==> config.mk <==
export PLATFORM = asap7
export DESIGN_NAME = codec_init_ctrl
export DESIGN_NICKNAME = d
export VERILOG_FILES = /design/src/rtl/codec_init_pkg.sv /design/src/rtl/codec_reg_rom.sv /design/src/rtl/codec_init_ctrl.sv
export SDC_FILE = /design/constraint.sdc
export NUM_CORES = 1
export LEC_CHECK = 0
export BUFFER_PORTS_ARGS = -buffer_cell BUFx2_ASAP7_75t_R
export CAP_MARGIN = 20
export CORE_AREA = 3 3 12.9 13.1
export CORNER = BC
export CTS_CLUSTER_SIZE = 28
export DETAILED_ROUTE_END_ITERATION = 8
export DIE_AREA = 0 0 15.9 16.1
export PLACE_DENSITY = 0.67
export REMOVE_ABC_BUFFERS = 1
export SYNTH_ARGS = -nofsm -noshare
export SYNTH_HDL_FRONTEND = slang
export SYNTH_HIERARCHICAL = 1
export SYNTH_MINIMUM_KEEP_SIZE = 0
export SYNTH_SLANG_ARGS = --single-unit
==> constraint.sdc <==
# times in ps, capacitances in fF
create_clock -name clk -period 340 [get_ports clk]
set_input_delay 68 -clock clk [delete_from_list [all_inputs] [get_ports clk]]
set_output_delay 68 -clock clk [all_outputs]
set_load 2 [all_outputs]
==> src/rtl/codec_init_pkg.sv <==
// -----------------------------------------------------------------------------
// codec_init_pkg
// Shared definitions for the audio codec power-up sequencer:
//   - state_t        : sequencer FSM state encoding
//   - CODEC_DEV_ADDR : 8-bit I2C write address of the codec (8'h34)
//   - INIT_TABLE     : register write table, {7-bit reg addr, 9-bit value}.
//                      Entry 0 is the codec soft reset and entry 9 is the
//                      activate write. Slots 10..15 pad the table so that
//                      any 4-bit index is a legal lookup.
//   - MAX_RETRIES    : retries per entry when CODEC_INIT_RETRY_EN is defined
// -----------------------------------------------------------------------------
package codec_init_pkg;

   typedef enum logic [2:0] {
      S_DELAY    = 3'd0,
      S_LOAD     = 3'd1,
      S_REQ      = 3'd2,
      S_WAIT_ACK = 3'd3,
      S_GAP      = 3'd4,
      S_DONE     = 3'd5,
      S_FAIL     = 3'd6
   } state_t;

   localparam logic [7:0] CODEC_DEV_ADDR = 8'h34;

   localparam int INIT_TABLE_LEN = 10;
   localparam int MAX_RETRIES    = 3;

   localparam logic [15:0] INIT_TABLE [16] = '{
      16'h1E00,   // R15 reset
      16'h0017,   // R0  left line in
      16'h0217,   // R1  right line in
      16'h0479,   // R2  left headphone out
      16'h0679,   // R3  right headphone out
      16'h0812,   // R4  analogue path
      16'h0A00,   // R5  digital path
      16'h0C00,   // R6  power down control: all on
      16'h0E42,   // R7  interface format: master, I2S, 16 bit
      16'h1201,   // R9  activate
      16'h0000, 16'h0000, 16'h0000, 16'h0000, 16'h0000, 16'h0000
   };

endpackage

==> src/rtl/codec_reg_rom.sv <==
// -----------------------------------------------------------------------------
// codec_reg_rom
// Combinational lookup of one init-table entry.
// Ports:
//   idx   in  4   table index
//   entry out 16  {7-bit register address, 9-bit value}
// -----------------------------------------------------------------------------
module codec_reg_rom
   import codec_init_pkg::*;
(
   input  logic [3:0]  idx,
   output logic [15:0] entry
);

   always_comb begin
      entry = INIT_TABLE[idx];
   end

endmodule

==> src/rtl/codec_init_ctrl.sv <==
// -----------------------------------------------------------------------------
// codec_init_ctrl
// Power-up sequencer for an I2C audio codec. After reset it idles for
// INIT_DELAY cycles, then writes REG_NUM table entries one at a time through
// a request/ack handshake with an external I2C master.
//
// Ports:
//   clk        in   1   system clock
//   rst        in   1   asynchronous active-high reset
//   reinit     in   1   restart pulse, honoured only when done or failed
//   i2c_req    out  1   write request, held until i2c_ack
//   i2c_dev    out  8   codec write address (constant 8'h34)
//   i2c_data   out  16  {reg addr, value}, stable while i2c_req is high
//   i2c_ack    in   1   one-cycle transaction-finished pulse
//   i2c_err    in   1   NACK flag, qualified by i2c_ack
//   reg_index  out  4   current table entry
//   init_done  out  1   all entries written
//   init_fail  out  1   sequence aborted (NACK or ack timeout)
//
// Build option:
//   CODEC_INIT_RETRY_EN  when defined, an errored entry is reissued up to
//                        MAX_RETRIES times before the sequence aborts.
// -----------------------------------------------------------------------------
module codec_init_ctrl
   import codec_init_pkg::*;
#(
   parameter int INIT_DELAY     = 50000,
   parameter int REG_NUM        = 10,
   parameter int TIMEOUT_CYCLES = 65535,
   parameter int GAP_CYCLES     = 2
)(
   input  logic        clk,
   input  logic        rst,
   input  logic        reinit,
   output logic        i2c_req,
   output logic [7:0]  i2c_dev,
   output logic [15:0] i2c_data,
   input  logic        i2c_ack,
   input  logic        i2c_err,
   output logic [3:0]  reg_index,
   output logic        init_done,
   output logic        init_fail
);

   localparam int DW = $clog2(INIT_DELAY + 2);
   localparam int TW = $clog2(TIMEOUT_CYCLES + 2);
   localparam int GW = $clog2(GAP_CYCLES + 2);

   localparam logic [DW-1:0] DELAY_LAST = DW'(INIT_DELAY - 1);
   localparam logic [TW-1:0] TO_LAST    = TW'(TIMEOUT_CYCLES - 1);
   localparam logic [GW-1:0] GAP_LAST   = GW'((GAP_CYCLES > 0) ? GAP_CYCLES - 1 : 0);
   localparam logic [3:0]    LAST_IDX   = 4'(REG_NUM - 1);

   state_t          state;
   state_t          next_state;
   logic [DW-1:0]   delay_cnt;
   logic [TW-1:0]   to_cnt;
   logic [GW-1:0]   gap_cnt;
   logic [15:0]     rom_entry;
   logic            in_xfer;
   logic            xfer_ok;
   logic            xfer_err;
   logic            retry_ok;
   logic            retry_gap;   // current GAP reissues the same entry
   logic            restart;

   assign i2c_dev = CODEC_DEV_ADDR;

   codec_reg_rom u_rom (
      .idx   (reg_index),
      .entry (rom_entry)
   );

   assign in_xfer  = (state == S_REQ) || (state == S_WAIT_ACK);
   assign xfer_ok  = in_xfer && i2c_ack && !i2c_err;
   // A missing ack after TIMEOUT_CYCLES of request is handled as a NACK;
   // an ack in the final cycle still wins.
   assign xfer_err = in_xfer && ((i2c_ack && i2c_err) || (!i2c_ack && (to_cnt == TO_LAST)));
   assign restart  = ((state == S_DONE) || (state == S_FAIL)) && reinit;

`ifdef CODEC_INIT_RETRY_EN
   logic [1:0] retry_cnt;

   assign retry_ok = (retry_cnt < 2'(MAX_RETRIES));

   always_ff @(posedge clk or posedge rst) begin
      if (rst) begin
         retry_cnt <= 2'd0;
      end else if (xfer_ok || restart) begin
         retry_cnt <= 2'd0;
      end else if (xfer_err && retry_ok) begin
         retry_cnt <= retry_cnt + 2'd1;
      end
   end
`else
   assign retry_ok = 1'b0;
`endif

   always_ff @(posedge clk or posedge rst) begin
      if (rst) state <= S_DELAY;
      else     state <= next_state;
   end

   always_comb begin
      next_state = state;
      case (state)
         S_DELAY:    if (delay_cnt == DELAY_LAST) next_state = S_LOAD;
         S_LOAD:     next_state = S_REQ;
         S_REQ,
         S_WAIT_ACK: begin
            if (xfer_ok)       next_state = (reg_index == LAST_IDX) ? S_DONE : S_GAP;
            else if (xfer_err) next_state = retry_ok ? S_GAP : S_FAIL;
            else               next_state = S_WAIT_ACK;
         end
         S_GAP:      if (gap_cnt == GAP_LAST) next_state = S_LOAD;
         S_DONE,
         S_FAIL:     if (reinit) next_state = S_LOAD;
         default:    next_state = S_DELAY;
      endcase
   end

   always_ff @(posedge clk or posedge rst) begin
      if (rst) begin
         delay_cnt <= '0;
         to_cnt    <= '0;
         gap_cnt   <= '0;
         i2c_req   <= 1'b0;
         i2c_data  <= 16'h0000;
         reg_index <= 4'd0;
         init_done <= 1'b0;
         init_fail <= 1'b0;
         retry_gap <= 1'b0;
      end else begin
         delay_cnt <= (state == S_DELAY) ? delay_cnt + DW'(1) : '0;
         to_cnt    <= in_xfer ? to_cnt + TW'(1) : '0;
         gap_cnt   <= (state == S_GAP) ? gap_cnt + GW'(1) : '0;
         // Request mirrors the transfer states, so it falls right after the ack.
         i2c_req   <= (next_state == S_REQ) || (next_state == S_WAIT_ACK);
         init_done <= (next_state == S_DONE);
         init_fail <= (next_state == S_FAIL);

         if (state == S_LOAD) i2c_data <= rom_entry;

         if (xfer_ok || xfer_err) retry_gap <= xfer_err;

         if ((state == S_GAP) && (gap_cnt == GAP_LAST) && !retry_gap)
            reg_index <= reg_index + 4'd1;
         else if (restart)
            reg_index <= 4'd0;
      end
   end

endmodule
---- Word level (Yosys, flattened, before mapping) ----
Memory sizes are Yosys's and may differ from the RTL's. A register that Yosys moved wholly into a read port is not among the register bits.
Index checks and enable logic that the tools add are counted.
Widths: inputs -> output; s select.
cells by class
  add/sub/neg operators ................... 4
  equal/unequal tests ..................... 14
  muxes and demuxes ....................... 12
  bitwise gates (word level) .............. 1
  reductions and logical operators ........ 20
operators by type and width
  kind                   count
  $add 17x1->17 const B  1
  $eq 17x16->1 const B   1
  $mux 17                1
  $add 16x1->16 const B  1
  $eq 16x16->1 const B   1
  $mux 16                1
  $eq 3x3->1 const B     5
  $mux 3                 5
  $pmux 3 s5             1
  $eq 3x2->1 const B     4
  $logic_and 1x1->1      8
  $mux 4                 2
  $logic_or 1x1->1       5
  $not 4->5              1
  $add 4x1->4 const B    1
  $eq 4x4->1 const B     1
  $reduce_or 2->1        2
  $eq 3x1->1 const B     1
  $logic_not 1->1        3
  $logic_not 3->1        1
  $add 2x1->2 const B    1
  $eq 2x1->1 const B     1
  $mux 2                 1
  $reduce_bool 2->1      1
  $mux 1                 1
word-level totals
  register bits after elaboration ......... 46
  memory bits (read-only) ................. 256
  memories ................................ 1
memory list
  memory            depth  width  read ports  clocked after Yosys merged registers in  write ports  line                 RTL
  (name not given)  16     16     1           1                                        0            codec_reg_rom.sv:16  entry = INIT_TABLE[idx];

---- Logic depth before layout (Yosys ltp) ----
Gate-level depths: netlist of run 1.
  depth after elaboration ................. 9
  depth in mapped cells ................... 7
  gate-level depth less buffers ........... 6

---- By module ----
Netlist of run 1, hierarchy kept.
by module, submodules not included
  module           instances  cells an instance  area an instance (um^2)  sequential area each (um^2)
  codec_init_ctrl  1          300                43.827                   23.503
  codec_reg_rom    1          39                 3.601                    0.000

---- Least setup slack after synthesis of run 1 ----
OpenSTA, ideal clock, no wires.
  path type ............................... reg-to-reg
  from .................................... register delay_cnt[0]
  to ...................................... register delay_cnt[14]
  setup time .............................. 14.6 ps
  data arrival time ....................... 200.8 ps
  required time ........................... 325.4 ps
  slack ................................... 124.5 ps
  stages on the path, launching flop included .. 7
  clock period less this slack ............ 215.5 ps
  cells stage by stage .................... DFFASRHQNx1 > OR4x1 > BUFx3 > OR4x1 > OR3x1 > XOR2x2 > AND2x2
on the way
  longest elaborated chain between the ends .. 2
RTL lines
  item                      line                    RTL
  start: declaration        codec_init_ctrl.sv:56   logic [DW-1:0] delay_cnt;
  start signal: assignment  codec_init_ctrl.sv:134  delay_cnt <= (state == S_DELAY) ? delay_cnt + DW'(1) : '0;
  $add 16x1->16             codec_init_ctrl.sv:134
  $mux 16                   codec_init_ctrl.sv:134
Every way passes these cells.
A chain may end at the register's enable or synchronous reset.

---- Worst setup path after layout of run 1 ----
  from .................................... register reg_index[0]
  to ...................................... output port reg_index[0]
RTL lines
  item                      line                    RTL
  start: declaration        codec_init_ctrl.sv:40   output logic [3:0] reg_index,
  start signal: assignment  codec_init_ctrl.sv:147  reg_index <= reg_index + 4'd1;
No word-level cell between the ends.

==> results of run 1 <==
==> Yosys cell counts (all sizes together) (4+ instances only) <==
| cell | number |
|---|---|
| DFFASRHQN | 62 |
| INV | 43 |
| NAND2 | 42 |
| AND3 | 34 |
| BUF | 26 |
| OR3 | 24 |
| OA21 | 20 |
| AND2 | 15 |
| OR4 | 14 |
| AO21 | 9 |
| NOR2 | 8 |
| OR2 | 8 |
| OAI21 | 6 |
| XOR2 | 5 |
| OA211 | 4 |
==> power groups by stage <==
stage,clock [mW],combinational (mW),sequential [mW]
after global routing,0.195,0.433,0.355
after global placement,0,0.409,0.355
after detailed placement,0,0.411,0.357
final,0.182,0.407,0.349
after CTS,0.185,0.413,0.350
after floorplan,0,0.333,0.349
==> layout make-up <==
| cell class | instances | area, um2 |
|---|---|---|
| Inverter | 43 | 1.91 |
| Clock inverter | 6 | 0.539 |
| Multi-Input combinational cell | 205 | 19.8 |
| Timing Repair Buffer | 28 | 2.06 |
| Sequential cell | 62 | 23.5 |
| Tie cell | 75 | 3.28 |
| Clock buffer | 10 | 0.889 |
| Tap cell | 72 | 2.10 |
| Fill cell | 558 | 41.4 |
==> state kept, by name, indices dropped and copies added (netlist names) <==
register and count:
delay_cnt 16, gap_cnt 2, i2c_data 16, i2c_req 1, init_done 1, init_fail 1, reg_index 4, retry_gap 1
state 3, to_cnt 17
==> per-layer routing <==
layer  routed length, um  up-vias  share of wire (%)  track usage, %
M1                     -     1201                  -               -
M4                    74       25                9.0            1.61
M3                   368      117                 45            6.97
M5                    26        0                3.2            1.40
M7                     0        -                  0               0
M2                   350     1655                 43            9.37
M6                     0        0                  0               0
==> final timing paths <==
kind | from | endpoint | slack [ps] | cells after the start
max in group asynchronous | rst | to_cnt[1]$_DFF_PP0_ | 237 | 2
worst max register to register | delay_cnt[0]$_DFF_PP0_ | delay_cnt[14]$_DFF_PP0_ | 105 | 5
min in group asynchronous | rst | i2c_data[15]$_DFFE_PP0P_ | 62 | 2
worst min-delay path | i2c_err | retry_gap$_DFFE_PP0P_ | 44 | 4
worst min register to register | reg_index[3]$_DFFE_PP0P_ | reg_index[3]$_DFFE_PP0P_ | 46 | 1
worst max-delay path | reg_index[0]$_DFFE_PP0P_ | reg_index[0] | 98 | 2
==> cells by family (layout without fill, tap and decap cells) <==
group,Yosys count,after routing,synth area share [%]
buffers and inverters,69,87,8.39
other,3,75,0.277
and+or+nand+nor,154,154,29.4
xor gates and xnor gates,8,8,2.77
AOI/OAI and AO/OA,43,43,9.56
DFF,62,62,49.6
==> worst register-to-register path, stage delays in order (launching register included) <==
cell and delay (ps):
DFFASRHQNx1 58, OR4x1 49, OR4x1 41, OR3x1 32, XOR2x2 28, AND2x2 14
==> impl_metrics.py, run 1 <==
metrics = {
    "power": {
        "p_leak_nw": 24.7,
        "ir_drop_mv": 6.40,
        "power.share.sequential_pct": 37.3,
        "power.net_switching_mw": 0.383,
        "power_mw": 0.938,
        "swShare_pct": 40.9,
        "p_int_mw": 0.555,
        "power_frac_clock_pct": 19.4,
        "powerDensity_nw_per_um2": 17300,
        "p_comb_share_pct": 43.4,
    },
    "worst_setup_path": {
        "slowest_stage": "DFFASRHQNx1",
        "required_ps": 272,
        "cp_num_buf_inv": 2,
        "arrival_ps": 174,
        "crit_chain": "INVx1 > BUFx2",
        "cp_max_fo": 13,
        "startpoint_type": "flop",
        "path_class": "reg -> out",
        "max_stage_delay_ps": 55,
        "crit_path_end_kind": "output pin",
        "critPathTopFamily": "buffers and inverters",
    },
    "clock_network": {
        "cts-buffers-inserted": 9,
        "post_cts_resized": 0,
        "clk_path_buf_depth": 2,
        "cts_setup_buffers": 0,
        "cts_tree": "done",
        "cts.sinks": 62,
        "path_clk_slew_ps": 25,
        "insertion_delay_ps": 47,
        "h-tree-depth": 3,
        "ctsHoldBuffers": 0,
        "clockRootBuffer": "BUFx2",
    },
    "sta": {
        "fin_crit_sh_pct": 71.2,
        "setup_viol": 0,
        "fin_crit_ps": 242,
        "fin_skew_ps": 4.32,
        "fin_tns_setup_ps": 0,
        "slew_violations": 0,
        "worst_slack_ps": 97.9,
        "final_hold_viol_count": 0,
        "grt_setup_unrepaired": "no",
        "slew_headroom_pct": 38.8,
        "clock.fmax_mhz": 4130,
        "max_slew.worst_pin.slew_ps": 196,
        "hold-worst-slack_ps": 44.0,
    },
    "global_route": {
        "grt_pass1_wl_mm": 1.34,
        "grt_usage_pct": 3.94,
        "grt_overflow": 0,
        "grt_pass1_vias": 2755,
        "grt_max_degree": 63,
    },
    "placement": {
        "gp_congestion": 0.517,
        "post-dp-hpwl_um": 598,
        "dp_worst_setup_slack_ps": 112,
        "io_buffers": 27,
        "dpl-instance-area_um2": 52.7,
        "place_inst": 485,
    },
    "synthesis": {
        "ys_warn_count": 33,
        "synth_cells": 339,
        "synth_top_area_cell": "DFFASRHQNx1",
        "ys_seq_area_share_pct": 49.6,
        "avgSynthCellArea_um2": 0.140,
        "ys.flop_type": "DFFASRHQNx1",
        "synth.distinct_cells": 32,
        "netlist_area_um2": 47.4,
        "yosys-top-cells-area": "DFFASRHQNx1, NAND2x1, AND3x1",
        "synthArstFlopShare_pct": 100,
        "synth_seq_cells": 62,
        "yosys.area.top_type_share_pct": 49.6,
    },
    "final_layout": {
        "final_nets": 429,
        "antennaDiodeCount": 0,
        "layout_commonest_cell": "TIEHIx1",
        "area_growth_pct": 14.0,
        "postLayoutCellArea_um2": 54.1,
        "drive_above_1_share_pct": 23.8,
        "final_cell_mix": "TIEHIx1, DFFASRHQNx1, NAND2x1",
        "final_cells": 501,
        "utilization_pct": 56.6,
    },
    "floorplan": {
        "start_util_pct": 49.6,
        "core-area_um2": 95.5,
        "dieWidth_um": 15.9,
        "io_pins": 36,
        "num_rows": 36,
        "die-area_um2": 256,
        "die-height_um": 16.1,
    },
    "routing": {
        "viasPerCell": 5.98,
        "avgRoutedWirePerCell_um": 1.63,
        "drtPass1Iterations": 2,
        "drt-total-wl_um": 819,
        "via_count": 2998,
        "drtIter0Drc": 97,
        "drc": 0,
        "postRouteAntennaNets": 0,
    },
    "worst_hold_path": {
        "hp-class": "in -> reg",
    },
    "job": {
        "drv_cap": 0,
    },
    "run_status": {
        "status": "finished clean",
    },
}
Note: power is estimated with default switching activity, not from simulation.
==> run 2, diff against run 1 <==
--- a/config.mk
+++ b/config.mk
@@ -12,7 +12,7 @@
 export CTS_CLUSTER_SIZE = 28
 export DETAILED_ROUTE_END_ITERATION = 8
 export DIE_AREA = 0 0 15.9 16.1
-export PLACE_DENSITY = 0.67
+export PLACE_DENSITY = 0.69
 export REMOVE_ABC_BUFFERS = 1
 export SYNTH_ARGS = -nofsm -noshare
 export SYNTH_HDL_FRONTEND = slang
==> constraint.sdc (replaced) <==
# times in ps, capacitances in fF
create_clock -name clk -period 200 [get_ports clk]
set_input_delay 40 -clock clk [delete_from_list [all_inputs] [get_ports clk]]
set_output_delay 40 -clock clk [all_outputs]
set_load 2 [all_outputs]
==> run 2 against run 1 <==
  * The flow now finishes with violations (negative setup slack)
  * Register-to-register slack got worse by 110 ps
  * Die area did not move
  * First-iteration DRC count fell by 34%
  * Largest power group unchanged
  * Worst hold slack got worse by 41 ps
  * Sequential power rose by 64%
  * Clock-buffer cell count did not move
  * Combinational power rose by 88%
  * Core utilization rose by 3.8 points
  * Critical path type is now reg -> reg
  * Setup slack got worse by 100 ps
==> impl_metrics.py, run 2 (synthesis gave the netlist of run 1 again) <==
metrics = {
    "sta": {
        "clock.fmax_mhz": 4920,
        "fin_skew_ps": 4.89,
        "fin_crit_ps": 203,
        "setup_viol": 1,
        "slew_violations": 0,
        "fin_tns_setup_ps": -3.05,
        "grt_setup_unrepaired": "yes",
        "worst_slack_ps": -3.05,
        "slew_headroom_pct": 72.1,
        "max_slew.worst_pin.slew_ps": 89.3,
        "fin_crit_sh_pct": 102,
        "final_hold_viol_count": 0,
    },
    "final_layout": {
        "drive_above_1_share_pct": 30.8,
        "largest_register_ffs": 17,
        "final_nets": 467,
        "largest-register": "to_cnt",
        "area_growth_pct": 21.7,
        "nFillCells": 531,
        "final_cells": 539,
        "antennaDiodeCount": 0,
        "largestRegisters": "to_cnt x17, delay_cnt x16, i2c_data x16",
        "final_cell_mix": "TIEHIx1, DFFASRHQNx1, NAND2x1",
        "postLayoutCellArea_um2": 57.7,
        "layout_commonest_cell": "TIEHIx1",
    },
    "routing": {
        "m4_length_um": 67,
        "drt-m2-wl_um": 358,
        "postRouteAntennaNets": 0,
        "avgRoutedWirePerCell_um": 1.58,
        "dr_wl_m3_um": 403,
        "via_count": 3233,
        "drtIter0Drc": 64,
        "viasPerCell": 6.00,
        "drc": 0,
        "drt-total-wl_um": 853,
        "drtPass1Iterations": 4,
        "topRoutingLayerUsed": "M5",
    },
    "floorplan": {
        "die-area_um2": 256,
        "num_rows": 36,
        "die-height_um": 16.1,
        "dieWidth_um": 15.9,
        "core-area_um2": 95.5,
        "start_util_pct": 49.6,
        "io_pins": 36,
    },
    "power": {
        "power.net_switching_mw": 0.662,
        "swShare_pct": 40.2,
        "p_comb_share_pct": 46.5,
        "power.share.sequential_pct": 34.7,
        "powerDensity_nw_per_um2": 28500,
        "power_frac_clock_pct": 18.7,
        "p_int_mw": 0.984,
        "ir_drop_mv": 11.1,
        "p_leak_nw": 30.3,
    },
    "worst_setup_path": {
        "max_stage_delay_ps": 46,
        "slowest_stage": "DFFASRHQNx1",
        "startpoint_type": "flop",
        "path_common_cell": "OR4x1",
        "arrival_ps": 245,
        "crit_chain": "OR4x1 > OR4x1 > OR4x1 > OA211x2 > OA211x2",
        "required_ps": 242,
        "path_class": "reg -> reg",
        "cp_max_fo": 5,
        "crit_path_end_kind": "flop",
    },
    "run_status": {
        "status": "finished with violations",
        "violations": "negative setup slack",
    },
    "clock_network": {
        "cts-buffers-inserted": 9,
        "cts.sinks": 62,
        "clk_path_buf_depth": 2,
        "insertion_delay_ps": 47,
        "ctsHoldBuffers": 0,
        "cts_tree": "done",
        "h-tree-depth": 3,
        "clockRootBuffer": "BUFx2",
        "path_clk_slew_ps": 28,
    },
    "placement": {
        "gp_congestion": 0.552,
        "dpl-instance-area_um2": 55.9,
        "io_buffers": 27,
        "post-dp-hpwl_um": 652,
        "place_inst": 519,
    },
    "global_route": {
        "grt_pass1_wl_mm": 1.39,
        "grt_overflow": 0,
        "grt_usage_pct": 4.06,
        "grt_pass1_vias": 2939,
        "grt_max_degree": 33,
    },
    "job": {
        "drv_cap": 0,
    },
    "worst_hold_path": {
        "hp-class": "in -> async",
    },
}
run 2: changes by cell type in the layout (fill, tap and decap cells not counted), moves of 2 or more:
| cell | previous run | this run |
|---|---|---|
| INVx2 | 2 | 4 |
| BUFx6f | 0 | 4 |
| INVx1 | 41 | 39 |
| BUFx3 | 1 | 35 |
| INVx4 | 3 | 1 |
run 2: path summary, 6_finish.rpt:
| kind | startpoint | slack (ps) | endpoint | depth (start not counted) |
|---|---|---|---|---|
| worst max register to register | to_cnt[7]$_DFF_PP0_ | -3 | init_done$_DFF_PP0_ | 5 |
| worst min register to register | reg_index[3]$_DFFE_PP0P_ | 47 | reg_index[3]$_DFFE_PP0P_ | 1 |
| worst max-delay path | to_cnt[7]$_DFF_PP0_ | -3 | init_done$_DFF_PP0_ | 5 |
| min in group clk | i2c_err | 17 | retry_gap$_DFFE_PP0P_ | 4 |
| worst min-delay path | rst | 3 | i2c_data[8]$_DFFE_PP0P_ | 2 |
| max in group asynchronous | rst | 132 | to_cnt[10]$_DFF_PP0_ | 3 |
run 2: worst max-delay path, delay by kind of cell (launching register included):
kind | cells | cell delay (ps)
and+or+nand+nor | 3 | 99
DFF | 1 | 46
AOI/OAI and AO/OA | 2 | 52
run 2: layer usage:
layer / vias to the layer above / global-route usage, %
M7: - / 0
M6: 0 / 0
M5: 0 / 1.37
M4: 24 / 1.26
M3: 136 / 7.74
M2: 1796 / 9.45
M1: 1277 / -
run 2: timing repair:
item / in CTS / in global routing
endpoints found under the hold margin: 0 / 0
setup buffers: 0 / 4
resized for setup: 2 / 2
setup endpoints to repair: 4 / 7
pin swaps: 2 / 8
run 2: layout make-up:
class	instances	area (um2)	share of cell area [%]
clock buffer	10	0.889	1.54
tap	72	2.10	3.64
timing repair buffer	66	5.61	9.73
tie	75	3.28	5.68
inverter	43	1.94	3.36
clock inverter	6	0.539	0.935
sequential	62	23.5	40.7
multi-input combinational	205	19.8	34.4
run 2: per-stage QoR:
step	hold slack (ps)	worst slack, ps	utilization, %	power (mW)
floorplan	44.0	-26.5	-	1.16
global placement	45.5	0.877	58.5	1.35
detailed placement	46.7	-0.549	58.5	1.36
CTS	3.81	-4.47	60.0	1.66
global route	1.22	-7.93	60.4	1.72
finish	3.16	-3.05	60.4	1.65
run 2: power by group through the flow:
stage                     sequential, mW  clock (mW)  combinational (mW)
after floorplan                    0.594           0               0.565
after global placement             0.582           0               0.769
after detailed placement           0.583           0               0.774
after CTS                          0.573       0.313               0.775
after global routing               0.580       0.332               0.811
final                              0.572       0.308               0.766
==> run 3, diff against run 2 <==
--- a/config.mk
+++ b/config.mk
@@ -13,6 +13,7 @@
 export DETAILED_ROUTE_END_ITERATION = 8
 export DIE_AREA = 0 0 15.9 16.1
 export PLACE_DENSITY = 0.69
+export RECOVER_POWER = 100
 export REMOVE_ABC_BUFFERS = 1
 export SYNTH_ARGS = -nofsm -noshare
 export SYNTH_HDL_FRONTEND = slang
==> run 3 against run 2 <==
  * The flow still finishes with violations (negative setup slack)
  * First-iteration DRC count is 6.3% lower
  * Final cell count unchanged
  * Sequential share of layout area increased by 0.26 points
  * Non-clock buffer count did not move
  * Routed wire length is 0.35% lower
  * Critical path depth unchanged
  * Combinational power is 1% lower
  * Cell area decreased by 0.63%
  * Die area stayed put
  * Worst hold slack gained 13 ps
  * Core utilization decreased by 0.38 points
  * Power is 0.61% lower
  * Critical endpoint unchanged
  * Highest routed layer unchanged
==> impl_metrics.py, run 3 (synthesis gave the netlist of run 1 again) <==
metrics = {
    "power": {
        "ir_drop_mv": 10.7,
        "power_mw": 1.64,
        "powerDensity_nw_per_um2": 28500,
        "p_leak_nw": 29.6,
    },
    "sta": {
        "fin_crit_ps": 203,
        "slew_violations": 0,
        "slew_headroom_pct": 51.6,
        "final_hold_viol_count": 0,
        "clock.fmax_mhz": 4920,
        "setup_viol": 1,
        "worst_slack_ps": -3.26,
        "grt_setup_unrepaired": "yes",
        "max_slew.worst_pin.slew_ps": 155,
        "fin_skew_ps": 4.98,
        "fin_crit_sh_pct": 102,
    },
    "routing": {
        "drtPass1Iterations": 4,
        "postRouteAntennaNets": 0,
        "drt-total-wl_um": 850,
        "drc": 0,
        "viasPerCell": 5.99,
        "avgRoutedWirePerCell_um": 1.58,
        "drtIter0Drc": 60,
        "via_count": 3229,
    },
    "floorplan": {
        "core-area_um2": 95.5,
        "die-height_um": 16.1,
        "io_pins": 36,
        "start_util_pct": 49.6,
        "num_rows": 36,
        "die-area_um2": 256,
        "dieWidth_um": 15.9,
    },
    "final_layout": {
        "largest-register": "to_cnt",
        "layout_commonest_cell": "TIEHIx1",
        "largestRegisters": "to_cnt x17, delay_cnt x16, i2c_data x16",
        "final_nets": 467,
        "drive_above_1_share_pct": 30.4,
        "final_cell_mix": "TIEHIx1, DFFASRHQNx1, BUFx2",
        "largest_register_ffs": 17,
        "area_growth_pct": 20.9,
        "antennaDiodeCount": 0,
    },
    "worst_hold_path": {
        "hp-start": "i2c_err",
        "hp-class": "in -> reg",
    },
    "clock_network": {
        "clockRootBuffer": "BUFx2",
        "path_clk_slew_ps": 26,
        "cts-buffers-inserted": 9,
        "h-tree-depth": 3,
        "clk_path_buf_depth": 2,
        "ctsHoldBuffers": 0,
        "insertion_delay_ps": 47,
        "cts_tree": "done",
        "cts.sinks": 62,
    },
    "global_route": {
        "grt_overflow": 0,
        "grt_usage_pct": 4.06,
        "grt_max_degree": 33,
        "grt_pass1_wl_mm": 1.39,
        "grt.busiest_layer": "M2",
        "grt_use_m4_pct": 1.26,
        "grt_pass1_vias": 2939,
        "grtUsagem2_pct": 9.45,
        "grt_util_m3_pct": 7.74,
    },
    "job": {
        "drv_cap": 0,
    },
    "placement": {
        "dp_worst_setup_slack_ps": -0.549,
        "gp_congestion": 0.552,
        "post-dp-hpwl_um": 652,
        "io_buffers": 27,
    },
    "worst_setup_path": {
        "crit_path_end_kind": "flop",
        "startpoint_type": "flop",
        "cp_max_fo": 5,
        "r2r_start": "to_cnt[7]$_DFF_PP0_",
        "path_class": "reg -> reg",
        "required_ps": 242,
        "arrival_ps": 245,
        "startpoint": "to_cnt[7]$_DFF_PP0_",
    },
    "run_status": {
        "violations": "negative setup slack",
        "status": "finished with violations",
    },
}
## run 3: cell count changes in the layout (fill, tap and decap cells not counted)
cell,change
BUFx6f,-4
OR4x2,-1
INVx2,-1
OR4x1,+1
INVx1,+1
BUFx2,+7
BUFx3,-3
## run 3: cell type report
class	instances	area (um2)
multi-input combinational	205	19.8
clock inverter	6	0.539
clock buffer	10	0.889
inverter	43	1.92
fill	534	38.2
tie	75	3.28
tap	72	2.10
timing repair buffer	66	5.28
sequential	62	23.5
## run 3: repair_timing
action,4_1_cts,5_1_grt
setup buffers,0,4
endpoints found under the hold margin,0,0
pin swaps,2,8
gates resized for setup,2,2
gates cloned,0,0
endpoints found under the setup margin,4,7
## run 3: worst paths after layout
| kind | slack [ps] | end | cells past startpoint |
|---|---|---|---|
| min in group asynchronous | 24 | i2c_data[8]$_DFFE_PP0P_ | 2 |
| setup reg to reg | -3 | init_done$_DFF_PP0_ | 5 |
| hold reg to reg | 47 | reg_index[3]$_DFFE_PP0P_ | 1 |
| max in group asynchronous | 85 | to_cnt[10]$_DFF_PP0_ | 3 |
| hold / removal | 17 | retry_gap$_DFFE_PP0P_ | 4 |
| setup / recovery | -3 | init_done$_DFF_PP0_ | 5 |
## run 3: per-stage QoR
stage          instances  hold slack (ps)  cell area [um2]  utilization (%)  setup TNS, ps
2_1_floorplan        385             44.0             48.5                -           -459
3_3_place_gp         519             45.5             55.9             58.5              0
4_1_cts              535             3.81             57.3             60.0          -4.47
6_report             539             16.6             57.3             60.0          -3.26
5_1_grt              539             13.8             57.3             60.0          -16.3
3_5_place_dp         519             46.7             55.9             58.5         -0.549
## run 3: layer usage
metal	share of wire, %	wire length (um)
M7	0	0
M6	0	0
M4	7.6	65
M3	47	401
M5	2.8	24
M2	42	359
## run 3: power by group
part	leakage, nW	total (mW)	switching (mW)	internal [mW]
Combinational	22.0	0.756	0.389	0.367
Sequential	6.63	0.572	0.0793	0.493
Clock	1.03	0.308	0.193	0.115
## run 3: worst max-delay path, stage by stage, from the launching register on
cell	delay [ps]
DFFASRHQNx1	46
OR4x1	38
OR4x1	29
OR4x1	32
OA211x2	30
OA211x2	22
